File: src/rtl/rpn_pkg.sv
// Shared definitions for the rpn_eval postfix evaluator: operator ASCII codes,
// error-cause codes and FSM states.
package rpn_pkg;

  localparam logic [7:0] OP_ADD = 8'h2B;  // '+'
  localparam logic [7:0] OP_SUB = 8'h2D;  // '-'
  localparam logic [7:0] OP_MUL = 8'h2A;  // '*'
  localparam logic [7:0] OP_AND = 8'h26;  // '&'
  localparam logic [7:0] OP_OR  = 8'h7C;  // '|'
  localparam logic [7:0] OP_XOR = 8'h5E;  // '^'
  localparam logic [7:0] OP_DIV = 8'h2F;  // '/'
  localparam logic [7:0] OP_MOD = 8'h25;  // '%'

  localparam logic [2:0] ERR_NONE       = 3'd0;
  localparam logic [2:0] ERR_UNDERFLOW  = 3'd1;
  localparam logic [2:0] ERR_OVERFLOW   = 3'd2;
  localparam logic [2:0] ERR_DIV_ZERO   = 3'd3;
  localparam logic [2:0] ERR_BAD_OP     = 3'd4;
  localparam logic [2:0] ERR_PROTOCOL   = 3'd5;
  localparam logic [2:0] ERR_NOT_SINGLE = 3'd6;

  typedef enum logic [1:0] {
    ST_IDLE  = 2'd0,
    ST_EXEC  = 2'd1,
    ST_DIV   = 2'd2,
    ST_ERROR = 2'd3
  } rpn_state_e;

  function automatic logic is_alu_op(input logic [7:0] code);
    return (code == OP_ADD) || (code == OP_SUB) || (code == OP_MUL) ||
           (code == OP_AND) || (code == OP_OR)  || (code == OP_XOR);
  endfunction

  function automatic logic is_div_op(input logic [7:0] code);
    return (code == OP_DIV) || (code == OP_MOD);
  endfunction

endpackage

File: src/rtl/rpn_div.sv
// Iterative restoring divider for rpn_eval: START loads operands, DONE flags the
// cycle whose step produces the final quotient/remainder on QUOT/REM.
module rpn_div
  import rpn_pkg::*;
#(
  parameter int DATA_W = 32
) (
  input  logic              CLK,
  input  logic              RST_N,
  input  logic              ABORT,
  input  logic              START,
  input  logic [DATA_W-1:0] DIVIDEND,
  input  logic [DATA_W-1:0] DIVISOR,
  output logic              DONE,
  output logic [DATA_W-1:0] QUOT,
  output logic [DATA_W-1:0] REM
);

  localparam int CNT_W = $clog2(DATA_W + 1);

  logic [DATA_W-1:0] quo_r, rem_r, dsr_r;
  logic [CNT_W-1:0]  cnt_r;
  logic              run_r;
  logic [DATA_W:0]   shifted_s, diff_s;
  logic [DATA_W-1:0] quo_nx_s, rem_nx_s;

  // One restoring step; a set borrow bit means the trial subtraction is undone.
  always_comb begin
    shifted_s = {rem_r, quo_r[DATA_W-1]};
    diff_s    = shifted_s - {1'b0, dsr_r};
    if (diff_s[DATA_W]) begin
      rem_nx_s = shifted_s[DATA_W-1:0];
      quo_nx_s = {quo_r[DATA_W-2:0], 1'b0};
    end else begin
      rem_nx_s = diff_s[DATA_W-1:0];
      quo_nx_s = {quo_r[DATA_W-2:0], 1'b1};
    end
  end

  assign DONE = run_r && (cnt_r == CNT_W'(1));
  assign QUOT = quo_nx_s;
  assign REM  = rem_nx_s;

  // Iteration register: load on START, step DATA_W times, ABORT drops the job.
  always_ff @(posedge CLK) begin
    if (!RST_N) begin
      quo_r <= '0;
      rem_r <= '0;
      dsr_r <= '0;
      cnt_r <= '0;
      run_r <= 1'b0;
    end else if (ABORT) begin
      cnt_r <= '0;
      run_r <= 1'b0;
    end else if (START) begin
      quo_r <= DIVIDEND;
      rem_r <= '0;
      dsr_r <= DIVISOR;
      cnt_r <= CNT_W'(DATA_W);
      run_r <= 1'b1;
    end else if (run_r) begin
      quo_r <= quo_nx_s;
      rem_r <= rem_nx_s;
      cnt_r <= cnt_r - CNT_W'(1);
      run_r <= (cnt_r != CNT_W'(1));
    end else begin
      run_r <= 1'b0;
    end
  end

endmodule

File: src/rtl/rpn_eval.sv
// Postfix (RPN) evaluator with an operand stack and sticky error reporting.
// Define RPN_DIV_EN to add "/" and "%" through the iterative rpn_div unit.
module rpn_eval
  import rpn_pkg::*;
#(
  parameter int DATA_W  = 32,
  parameter int DEPTH   = 16,
  parameter int DEPTH_W = $clog2(DEPTH + 1)
) (
  input  logic               CLK,
  input  logic               RST_N,
  input  logic               NUM_STB,
  input  logic [DATA_W-1:0]  NUM_DAT,
  input  logic               OP_STB,
  input  logic [7:0]         OP_CODE,
  input  logic               END_STB,
  input  logic               CLR_STB,
  output logic               BUSY,
  output logic [DATA_W-1:0]  RESULT,
  output logic               RESULT_VLD,
  output logic               ERR,
  output logic [2:0]         ERR_CODE,
  output logic [DEPTH_W-1:0] STK_CNT
);

  localparam int IDX_W = $clog2(DEPTH);
  localparam logic [DEPTH_W-1:0] FULL_CNT = DEPTH_W'(DEPTH);

  rpn_state_e state_r, state_nx_s;
  logic [DATA_W-1:0]  stack_r [DEPTH];
  logic [DEPTH_W-1:0] cnt_r, cnt_nx_s;
  logic [DATA_W-1:0]  opa_r, opb_r, result_r, alu_s, wr_dat_s, top_s, sec_s;
  logic [7:0]         op_r;
  logic               busy_r, err_r, err_nx_s, vld_r;
  logic [2:0]         err_code_r, err_code_nx_s, raise_code_s;
  logic [IDX_W-1:0]   push_idx_s, top_idx_s, sec_idx_s;
  logic               push_s, latch_s, emit_s, wr_s, raise_s, multi_s, op_legal_s;

  assign push_idx_s = cnt_r[IDX_W-1:0];
  assign top_idx_s  = IDX_W'(cnt_r - DEPTH_W'(1));
  assign sec_idx_s  = IDX_W'(cnt_r - DEPTH_W'(2));
  assign top_s      = stack_r[top_idx_s];
  assign sec_s      = stack_r[sec_idx_s];
  assign multi_s    = (NUM_STB & OP_STB) | (NUM_STB & END_STB) | (OP_STB & END_STB);

`ifdef RPN_DIV_EN
  logic              op_div_s, div_start_s, div_done_s;
  logic [DATA_W-1:0] div_quo_s, div_rem_s;
  assign op_div_s   = is_div_op(OP_CODE);
  assign op_legal_s = is_alu_op(OP_CODE) | op_div_s;

  rpn_div #(.DATA_W(DATA_W)) u_div (
    .CLK      (CLK),
    .RST_N    (RST_N),
    .ABORT    (CLR_STB),
    .START    (div_start_s),
    .DIVIDEND (sec_s),
    .DIVISOR  (top_s),
    .DONE     (div_done_s),
    .QUOT     (div_quo_s),
    .REM      (div_rem_s)
  );
`else
  assign op_legal_s = is_alu_op(OP_CODE);
`endif

  // Single-cycle ALU on the latched operands (unsigned, wraps modulo 2^DATA_W).
  always_comb begin
    case (op_r)
      OP_ADD:  alu_s = opa_r + opb_r;
      OP_SUB:  alu_s = opa_r - opb_r;
      OP_MUL:  alu_s = opa_r * opb_r;
      OP_AND:  alu_s = opa_r & opb_r;
      OP_OR:   alu_s = opa_r | opb_r;
      OP_XOR:  alu_s = opa_r ^ opb_r;
      default: alu_s = '0;
    endcase
  end

  // Token decode and next-state logic; CLR_STB overrides everything else.
  always_comb begin
    state_nx_s    = state_r;
    cnt_nx_s      = cnt_r;
    err_nx_s      = err_r;
    err_code_nx_s = err_code_r;
    push_s        = 1'b0;
    latch_s       = 1'b0;
    emit_s        = 1'b0;
    wr_s          = 1'b0;
    wr_dat_s      = alu_s;
    raise_s       = 1'b0;
    raise_code_s  = ERR_NONE;
`ifdef RPN_DIV_EN
    div_start_s   = 1'b0;
`endif
    if (CLR_STB) begin
      state_nx_s    = ST_IDLE;
      cnt_nx_s      = '0;
      err_nx_s      = 1'b0;
      err_code_nx_s = ERR_NONE;
    end else begin
      case (state_r)
        ST_IDLE: begin
          if (multi_s) begin
            raise_s = 1'b1; raise_code_s = ERR_PROTOCOL;
          end else if (NUM_STB) begin
            if (cnt_r == FULL_CNT) begin
              raise_s = 1'b1; raise_code_s = ERR_OVERFLOW;
            end else begin
              push_s   = 1'b1;
              cnt_nx_s = cnt_r + DEPTH_W'(1);
            end
          end else if (OP_STB) begin
            if (cnt_r < DEPTH_W'(2)) begin
              raise_s = 1'b1; raise_code_s = ERR_UNDERFLOW;
            end else if (!op_legal_s) begin
              raise_s = 1'b1; raise_code_s = ERR_BAD_OP;
            end
`ifdef RPN_DIV_EN
            else if (op_div_s && (top_s == '0)) begin
              raise_s = 1'b1; raise_code_s = ERR_DIV_ZERO;
            end else if (op_div_s) begin
              latch_s     = 1'b1;
              div_start_s = 1'b1;
              state_nx_s  = ST_DIV;
            end
`endif
            else begin
              latch_s    = 1'b1;
              state_nx_s = ST_EXEC;
            end
          end else if (END_STB) begin
            if (cnt_r == DEPTH_W'(1)) begin
              emit_s   = 1'b1;
              cnt_nx_s = '0;
            end else begin
              raise_s = 1'b1; raise_code_s = ERR_NOT_SINGLE;
            end
          end else begin
            state_nx_s = ST_IDLE;
          end
        end
        ST_EXEC: begin
          wr_s       = 1'b1;
          cnt_nx_s   = cnt_r - DEPTH_W'(1);
          state_nx_s = ST_IDLE;
        end
`ifdef RPN_DIV_EN
        ST_DIV: begin
          if (div_done_s) begin
            wr_s       = 1'b1;
            wr_dat_s   = (op_r == OP_MOD) ? div_rem_s : div_quo_s;
            cnt_nx_s   = cnt_r - DEPTH_W'(1);
            state_nx_s = ST_IDLE;
          end else begin
            state_nx_s = ST_DIV;
          end
        end
`endif
        ST_ERROR: state_nx_s = ST_ERROR;
        default:  state_nx_s = ST_IDLE;
      endcase
      if (raise_s) begin
        err_nx_s      = 1'b1;
        err_code_nx_s = raise_code_s;
        state_nx_s    = ST_ERROR;
      end else begin
        err_nx_s = err_nx_s;
      end
    end
  end

  // Control and output registers.
  always_ff @(posedge CLK) begin
    if (!RST_N) begin
      state_r    <= ST_IDLE;
      cnt_r      <= '0;
      busy_r     <= 1'b0;
      err_r      <= 1'b0;
      err_code_r <= ERR_NONE;
      result_r   <= '0;
      vld_r      <= 1'b0;
      op_r       <= 8'h00;
      opa_r      <= '0;
      opb_r      <= '0;
    end else begin
      state_r    <= state_nx_s;
      cnt_r      <= cnt_nx_s;
      busy_r     <= (state_nx_s != ST_IDLE);
      err_r      <= err_nx_s;
      err_code_r <= err_code_nx_s;
      vld_r      <= emit_s;
      if (emit_s) result_r <= stack_r[0];
      if (latch_s) begin
        op_r  <= OP_CODE;
        opa_r <= sec_s;
        opb_r <= top_s;
      end
    end
  end

  // Operand stack storage; contents are meaningless above the count.
  always_ff @(posedge CLK) begin
    if (RST_N && push_s) begin
      stack_r[push_idx_s] <= NUM_DAT;
    end else if (RST_N && wr_s) begin
      stack_r[sec_idx_s] <= wr_dat_s;
    end
  end

  assign BUSY       = busy_r;
  assign RESULT     = result_r;
  assign RESULT_VLD = vld_r;
  assign ERR        = err_r;
  assign ERR_CODE   = err_code_r;
  assign STK_CNT    = cnt_r;

endmodule

File: config.mk
export PLATFORM = asap7
export DESIGN_NAME = rpn_eval
export DESIGN_NICKNAME = d
export VERILOG_FILES = /design/src/rtl/rpn_pkg.sv /design/src/rtl/rpn_div.sv /design/src/rtl/rpn_eval.sv
export SDC_FILE = /design/constraint.sdc
export NUM_CORES = 2
export LEC_CHECK = 0
export ABC_AREA = 0
export BUFFER_PORTS_ARGS = -buffer_cell BUFx4_ASAP7_75t_R
export CORE_ASPECT_RATIO = 0.6
export CORE_MARGIN = 1.2
export CORE_UTILIZATION = 44
export CORNER = BC
export CTS_CLUSTER_DIAMETER = 5
export DETAILED_ROUTE_END_ITERATION = 6
export GPL_ROUTABILITY_DRIVEN = 0
export PLACE_DENSITY = 0.72
export SLEW_MARGIN = 25
export SYNTH_ARGS = -nofsm -noshare
export SYNTH_HDL_FRONTEND = slang
export SYNTH_SLANG_ARGS = --single-unit
File: constraint.sdc
# times in ps, capacitances in fF
create_clock -name CLK -period 1250 [get_ports CLK]
set_input_delay 125 -clock CLK [delete_from_list [all_inputs] [get_ports CLK]]
set_output_delay 125 -clock CLK [all_outputs]
set_load 2 [all_outputs]
Yosys cells after proc, flatten, opt, wreduce, memory -nomap -nowiden
Memories as Yosys holds them, arrays and structs flattened. A register that Yosys moved wholly into a read port is not among the register bits.
Index checks and enable logic that the tools add are counted.
{"block": "word_totals", "register_bits": 21, "ram_bits": 512, "in_bits": 46, "output_inout_bits": 43, "wordCells": 126, "n_memories": 1}
{"block": "op_classes", "addsub": 5, "n_mul": 1, "n_lt_le_gt_ge": 1, "eq_ne": 21, "n_mux": 65, "bitwise_logic": 9, "reduce_logical": 16}
{"memory": "stack_r", "words": 16, "width": 32, "read_ports": 3, "rd_ports_with_merged_regs": 3, "wr": 1, "line_no": "rpn_eval.sv:30", "source": "logic [DATA_W-1:0] stack_r [DEPTH];"}
{"op": "one-hot mux 32 bit (6 select lines)", "count": 1}
{"op": "== test 8 x 6 -> 1 bit (second input constant)", "count": 8}
{"op": "2-to-1 mux 1 bit", "count": 37}
{"op": "adder 32 bit", "count": 1}
{"op": "AND 32 bit", "count": 1}
{"op": "== test 8 x 7 -> 1 bit (second input constant)", "count": 4}
{"op": "multiplier 32 x 32 -> 32 bit", "count": 1}
{"op": "2-to-1 mux 32 bit", "count": 1}
{"op": "bitwise OR 32 bit", "count": 1}
{"op": "OR reduction 32 bit", "count": 1}
{"op": "subtractor 32 bit", "count": 1}
{"op": "XOR 32 bit", "count": 1}
{"op": "2-to-1 mux 5 bit", "count": 6}
{"op": "2-to-1 mux 3 bit", "count": 8}
{"op": "2-to-1 mux 2 bit", "count": 9}
{"op": "inequality test 3 bit (second input constant)", "count": 4}
{"op": "one-hot mux 5 bit (2 select lines)", "count": 1}
{"op": "AND reduction 6 bit", "count": 1}
{"op": "adder 5 x 1 -> 5 bit (second input constant)", "count": 1}
{"op": "== test 5 x 1 -> 1 bit (second input constant)", "count": 1}
{"op": "== test 5 bit (second input constant)", "count": 1}
{"op": "logical OR 1 bit", "count": 5}
{"op": "less-than comparator 5 x 2 -> 1 bit (second input constant)", "count": 1}
{"op": "subtractor 5 x 1 -> 5 bit (second input constant)", "count": 1}
{"op": "other kinds (14)", "count": 21}

Logic depth before layout (Yosys ltp)
{"block": "logic_depth", "ltp_word": 16, "mapped_depth": 36, "ltp_nobuf": 29}

Worst setup path before layout
No wires, ideal clock.
{"block": "synth_timing", "kind": "register to register", "from": "register opa_r[1], read port of stack_r", "to": "memory stack_r[7][28]", "setup_ps": 14.9, "arrival_time_ps": 845.1, "required_ps": 1235.1, "setup_slack_ps": 390.0, "stages_incl_launch_ff": 37, "n_path_buf": 7, "period_less_slack_ps": 860.0, "path_cell_list": "DFFHQNx1 > BUFx2 > BUFx2 > BUFx2 > BUFx2 > BUFx2 > NOR2x1 > FAx1 > INVx1 > FAx1 > INVx1 > FAx1 > OR3x1 > AO21x1 > OA21x2 > OA21x2 > XNOR2x2 > XNOR2x2 > XNOR2x2 > OA22x2 > FAx1 > INVx1 > OA22x2 > AO21x1 > OA211x2 > OAI21x1 > OA21x2 > AOI21x1 > OA211x2 > OA21x2 > MAJx2 > XOR2x2 > OA211x2 > AO22x2 > BUFx6f > BUFx12f > OAI21x1"}
{"block": "synth_via", "elab_chain_cells": 3, "word_cells_on_any_way": 5, "cone_classes": "2 x add/sub; 1 x mul; 2 x mux"}
{"element": "start, declared", "line_no": "rpn_eval.sv:32", "source": "logic [DATA_W-1:0] opa_r, opb_r, result_r, alu_s, wr_dat_s, top_s, sec_s;"}
{"element": "multiplier 32 x 32 -> 32 bit, or another cell as far along", "line_no": "rpn_eval.sv:72", "source": "OP_MUL: alu_s = opa_r * opb_r;"}
{"element": "one-hot mux 32 bit (6 select lines) *", "line_no": "rpn_eval.sv:69", "source": "case (op_r)"}
{"element": "2-to-1 mux 32 bit (no source line) *"}
{"element": "end, declared", "line_no": "rpn_eval.sv:30"}
Mark *: on every way between the ends. The rest lies on a longest branch, timed or not.

Final worst setup path
{"block": "layout_timing", "from": "register opa_r[6], read port of stack_r", "to": "memory stack_r[5][28]"}
Same word-level chain as after synthesis.

==> impl_metrics.ini <==
[detailed_routing]
via_per_inst = 8.673
initialDrtViolationCount = 1813
drt-pass1-iter-count = 4
wl_um = 22430
vias = 61060
wl_per_cell_um = 3.186
drc = 0
ant_nets = 0

[logic_synthesis]
async_flop_share_pct = 0
yosysUniqueCellTypes = 48
ys_seq_elements = 628
syn_area_um2 = 789.7
syn_inst = 6968
yosys_warnings = 1
ys_seq_area_share_pct = 23.19
syn_area_per_cell_um2 = 0.1133
synth_nets = 7409
synth_ff_type = DFFHQNx1

[global_routing]
grt_max_degree = 127
grt_overflow = 0
grt_pass1_vias = 52390
grt_first_pass_wirelength_um = 32250
grtUsageTotal_pct = 13.00

[worst_setup_path]
startpoint_type = flop
worstPathArrival_ps = 967
worstSetupPathType = reg -> reg
worstPathMaxFanout = 26
critical_path_required_ps = 1310
cp-end-kind = flop

[cells_and_area]
drive_above_1_share_pct = 28.12
fin_util_pct = 46.15
area_growth_pct = 3.458
final_net_count = 7071
diodes = 0
fillers = 8345

[place]
io_buffers = 88
hpwl_um = 15180

[pwr]
power.density_nw_per_um2 = 3023
power_leakage_nw = 615.5
p_clk_share_pct = 45.7
swShare_pct = 27.87
max-vdd-ir-drop_v = 0.001776
internal_power_mw = 1.781
combPwrFrac_pct = 16.7
pwr-share-seq_pct = 37.6
power_mw = 2.470
p_sw_mw = 0.6884

[cts]
cts_repair_resize_count = 0
numCtsBuffers = 57
holdBufCountCts = 0
cts_max_level = 2
clk_pin_slew_ps = 12
clk_path_buf_depth = 3
cts_root_buf = BUFx16f
clk_latency_ps = 85
cts_tree = done
cts_setup_buffers = 0
clkSinkCount = 628

[floorplan]
die-area_um2 = 2011
rows = 120
boundaryPins = 89
initial_core_util_pct = 44.60
die_h_um = 35.22
core_um2 = 1771
die_x_um = 57.09

[min_path]
holdCritPathClass = reg -> reg

[timing]
drv_slew = 0
rsz0062_at_grt = no
fin_skew_ps = 13.65
period_share_pct = 72.51
max-slew-margin-rel_pct = 20.30
setup_viol = 0
tightest_slew_ps = 255.0
fmax_ghz = 1.103
hold_viol = 0
fin_crit_ps = 906.4
fin_tns_setup_ps = 0

[run]
max_cap_viol_count = 0

[outcome]
outcome = completed
kinds of logic (layout without fill, tap and decap cells):
group / Yosys count / count (layout) / synth area share, %
AOI/OAI and AO/OA: 1712 / 1712 / 22.65
adders and majority gates: 461 / 461 / 11.31
and+or+nand+nor: 2259 / 2259 / 25.24
buffers and inverters: 1581 / 1291 / 10.96
xor gates and xnor gates: 327 / 327 / 6.654
DFF: 628 / 628 / 23.19
critical path, stage by stage (launching register included):
cell,delay [ps]
DFFHQNx1,121
BUFx3,45
NOR2x1,19
FAx1,40
INVx1,16
FAx1,32
INVx1,15
FAx1,30
INVx1,14
FAx1,49
XOR2x2,34
FAx1,35
INVx1,17
FAx1,34
INVx1,15
FAx1,69
XOR2x2,43
NAND2x1,11
OR2x2,18
AO21x1,13
OA211x2,29
OA21x2,25
MAJx2,23
XOR2x2,19
OA211x2,22
AO22x2,39
OAI21x1,21
cell usage after synthesis, drive strengths merged, types with 117 or more instances:
cell,n,area [um2]
OR3,239,20.91
NOR2,881,77.13
XNOR2,240,38.59
OA211,563,65.67
DFFHQN,628,183.1
OR2,117,10.24
BUF,575,42.56
NAND2,549,48.03
INV,1006,44.00
AND2,326,28.52
AO21,778,68.09
FA,395,80.63
OA21,149,15.21
per-layer routing:
layer	GRT usage (%)	share of wire (%)	wire, um
M2	33.12	35	7881
M3	23.33	43	9631
M4	6.049	20	4529
M5	1.340	1.5	344
M6	0.04208	0.19	43
M7	0	0	0
power by group through the flow:
stage	clock network [mW]	registers, mW	logic [mW]
6_report	1.13	0.929	0.413
2_1_floorplan	0	0.938	0.361
3_5_place_dp	0	0.953	0.401
5_1_grt	1.15	0.931	0.425
3_3_place_gp	0	0.953	0.398
4_1_cts	1.12	0.929	0.403
state kept, by name, summed over array words and instances, names as in the netlist:
register,flops
stack_r,512
op_r,8
opb_r,32
ERR_CODE,3
RESULT_VLD,1
ERR,1
state_r,2
opa_r,32
RESULT,32
STK_CNT,5
per-stage QoR:
step           setup slack, ps  instance area, um2  instances  hold WS, ps
2_1_floorplan            390.0               789.7       6968        42.99
3_3_place_gp             382.1               774.7       6921        43.99
3_5_place_dp             372.2               774.7       6921        43.64
4_1_cts                  359.9               813.4       7028        44.35
5_1_grt                  316.1               817.0       7040        45.18
6_report                 343.6               817.0       7040        44.32
path summary, 6_finish.rpt:
check,start,to,slack (ps),depth (start not counted)
worst max-delay path,opa_r[6]$_SDFFE_PN0P_,stack_r[5][28]$_DFFE_PP_,344,26
worst min register to register,stack_r[15][29]$_DFFE_PP_,stack_r[15][29]$_DFFE_PP_,44,2
worst min-delay path,stack_r[15][29]$_DFFE_PP_,stack_r[15][29]$_DFFE_PP_,44,2
worst max register to register,opa_r[6]$_SDFFE_PN0P_,stack_r[5][28]$_DFFE_PP_,344,26
cells in the final DEF (no fill, tap or decap), types with 7 or more instances in the layout:
cell and count:
MAJx2 66, AO21x1 776, FAx1 395, OAI21x1 61, XNOR2x2 233, AND3x1 94, AND4x1 16, INVx1 1003
BUFx6f 12, OR2x2 117, OA211x2 563, AOI21x1 29, NOR2x1 876, AO32x1 14, OAI22x1 9, OA21x2 149
BUFx3 66, OR4x1 17, OA22x2 17, BUFx4 88, AO22x1 22, BUFx24 57, NAND2x1 549, DFFHQNx1 624
AND2x2 326, XNOR2x1 7, XOR2x2 87, OR3x1 239, AO221x1 45, BUFx16f 15
cell type report:
cell class,instances,area (um2),share of cell area (%)
Multi-Input combinational cell,4759,520.3,63.68
Timing Repair Buffer,178,20.12,2.463
Clock buffer,68,27.10,3.317
Clock inverter,39,11.68,1.429
Inverter,1006,44.06,5.393
Tap cell,362,10.56,1.292
Sequential cell,628,183.2,22.42
(Power assumes the default switching activity.)
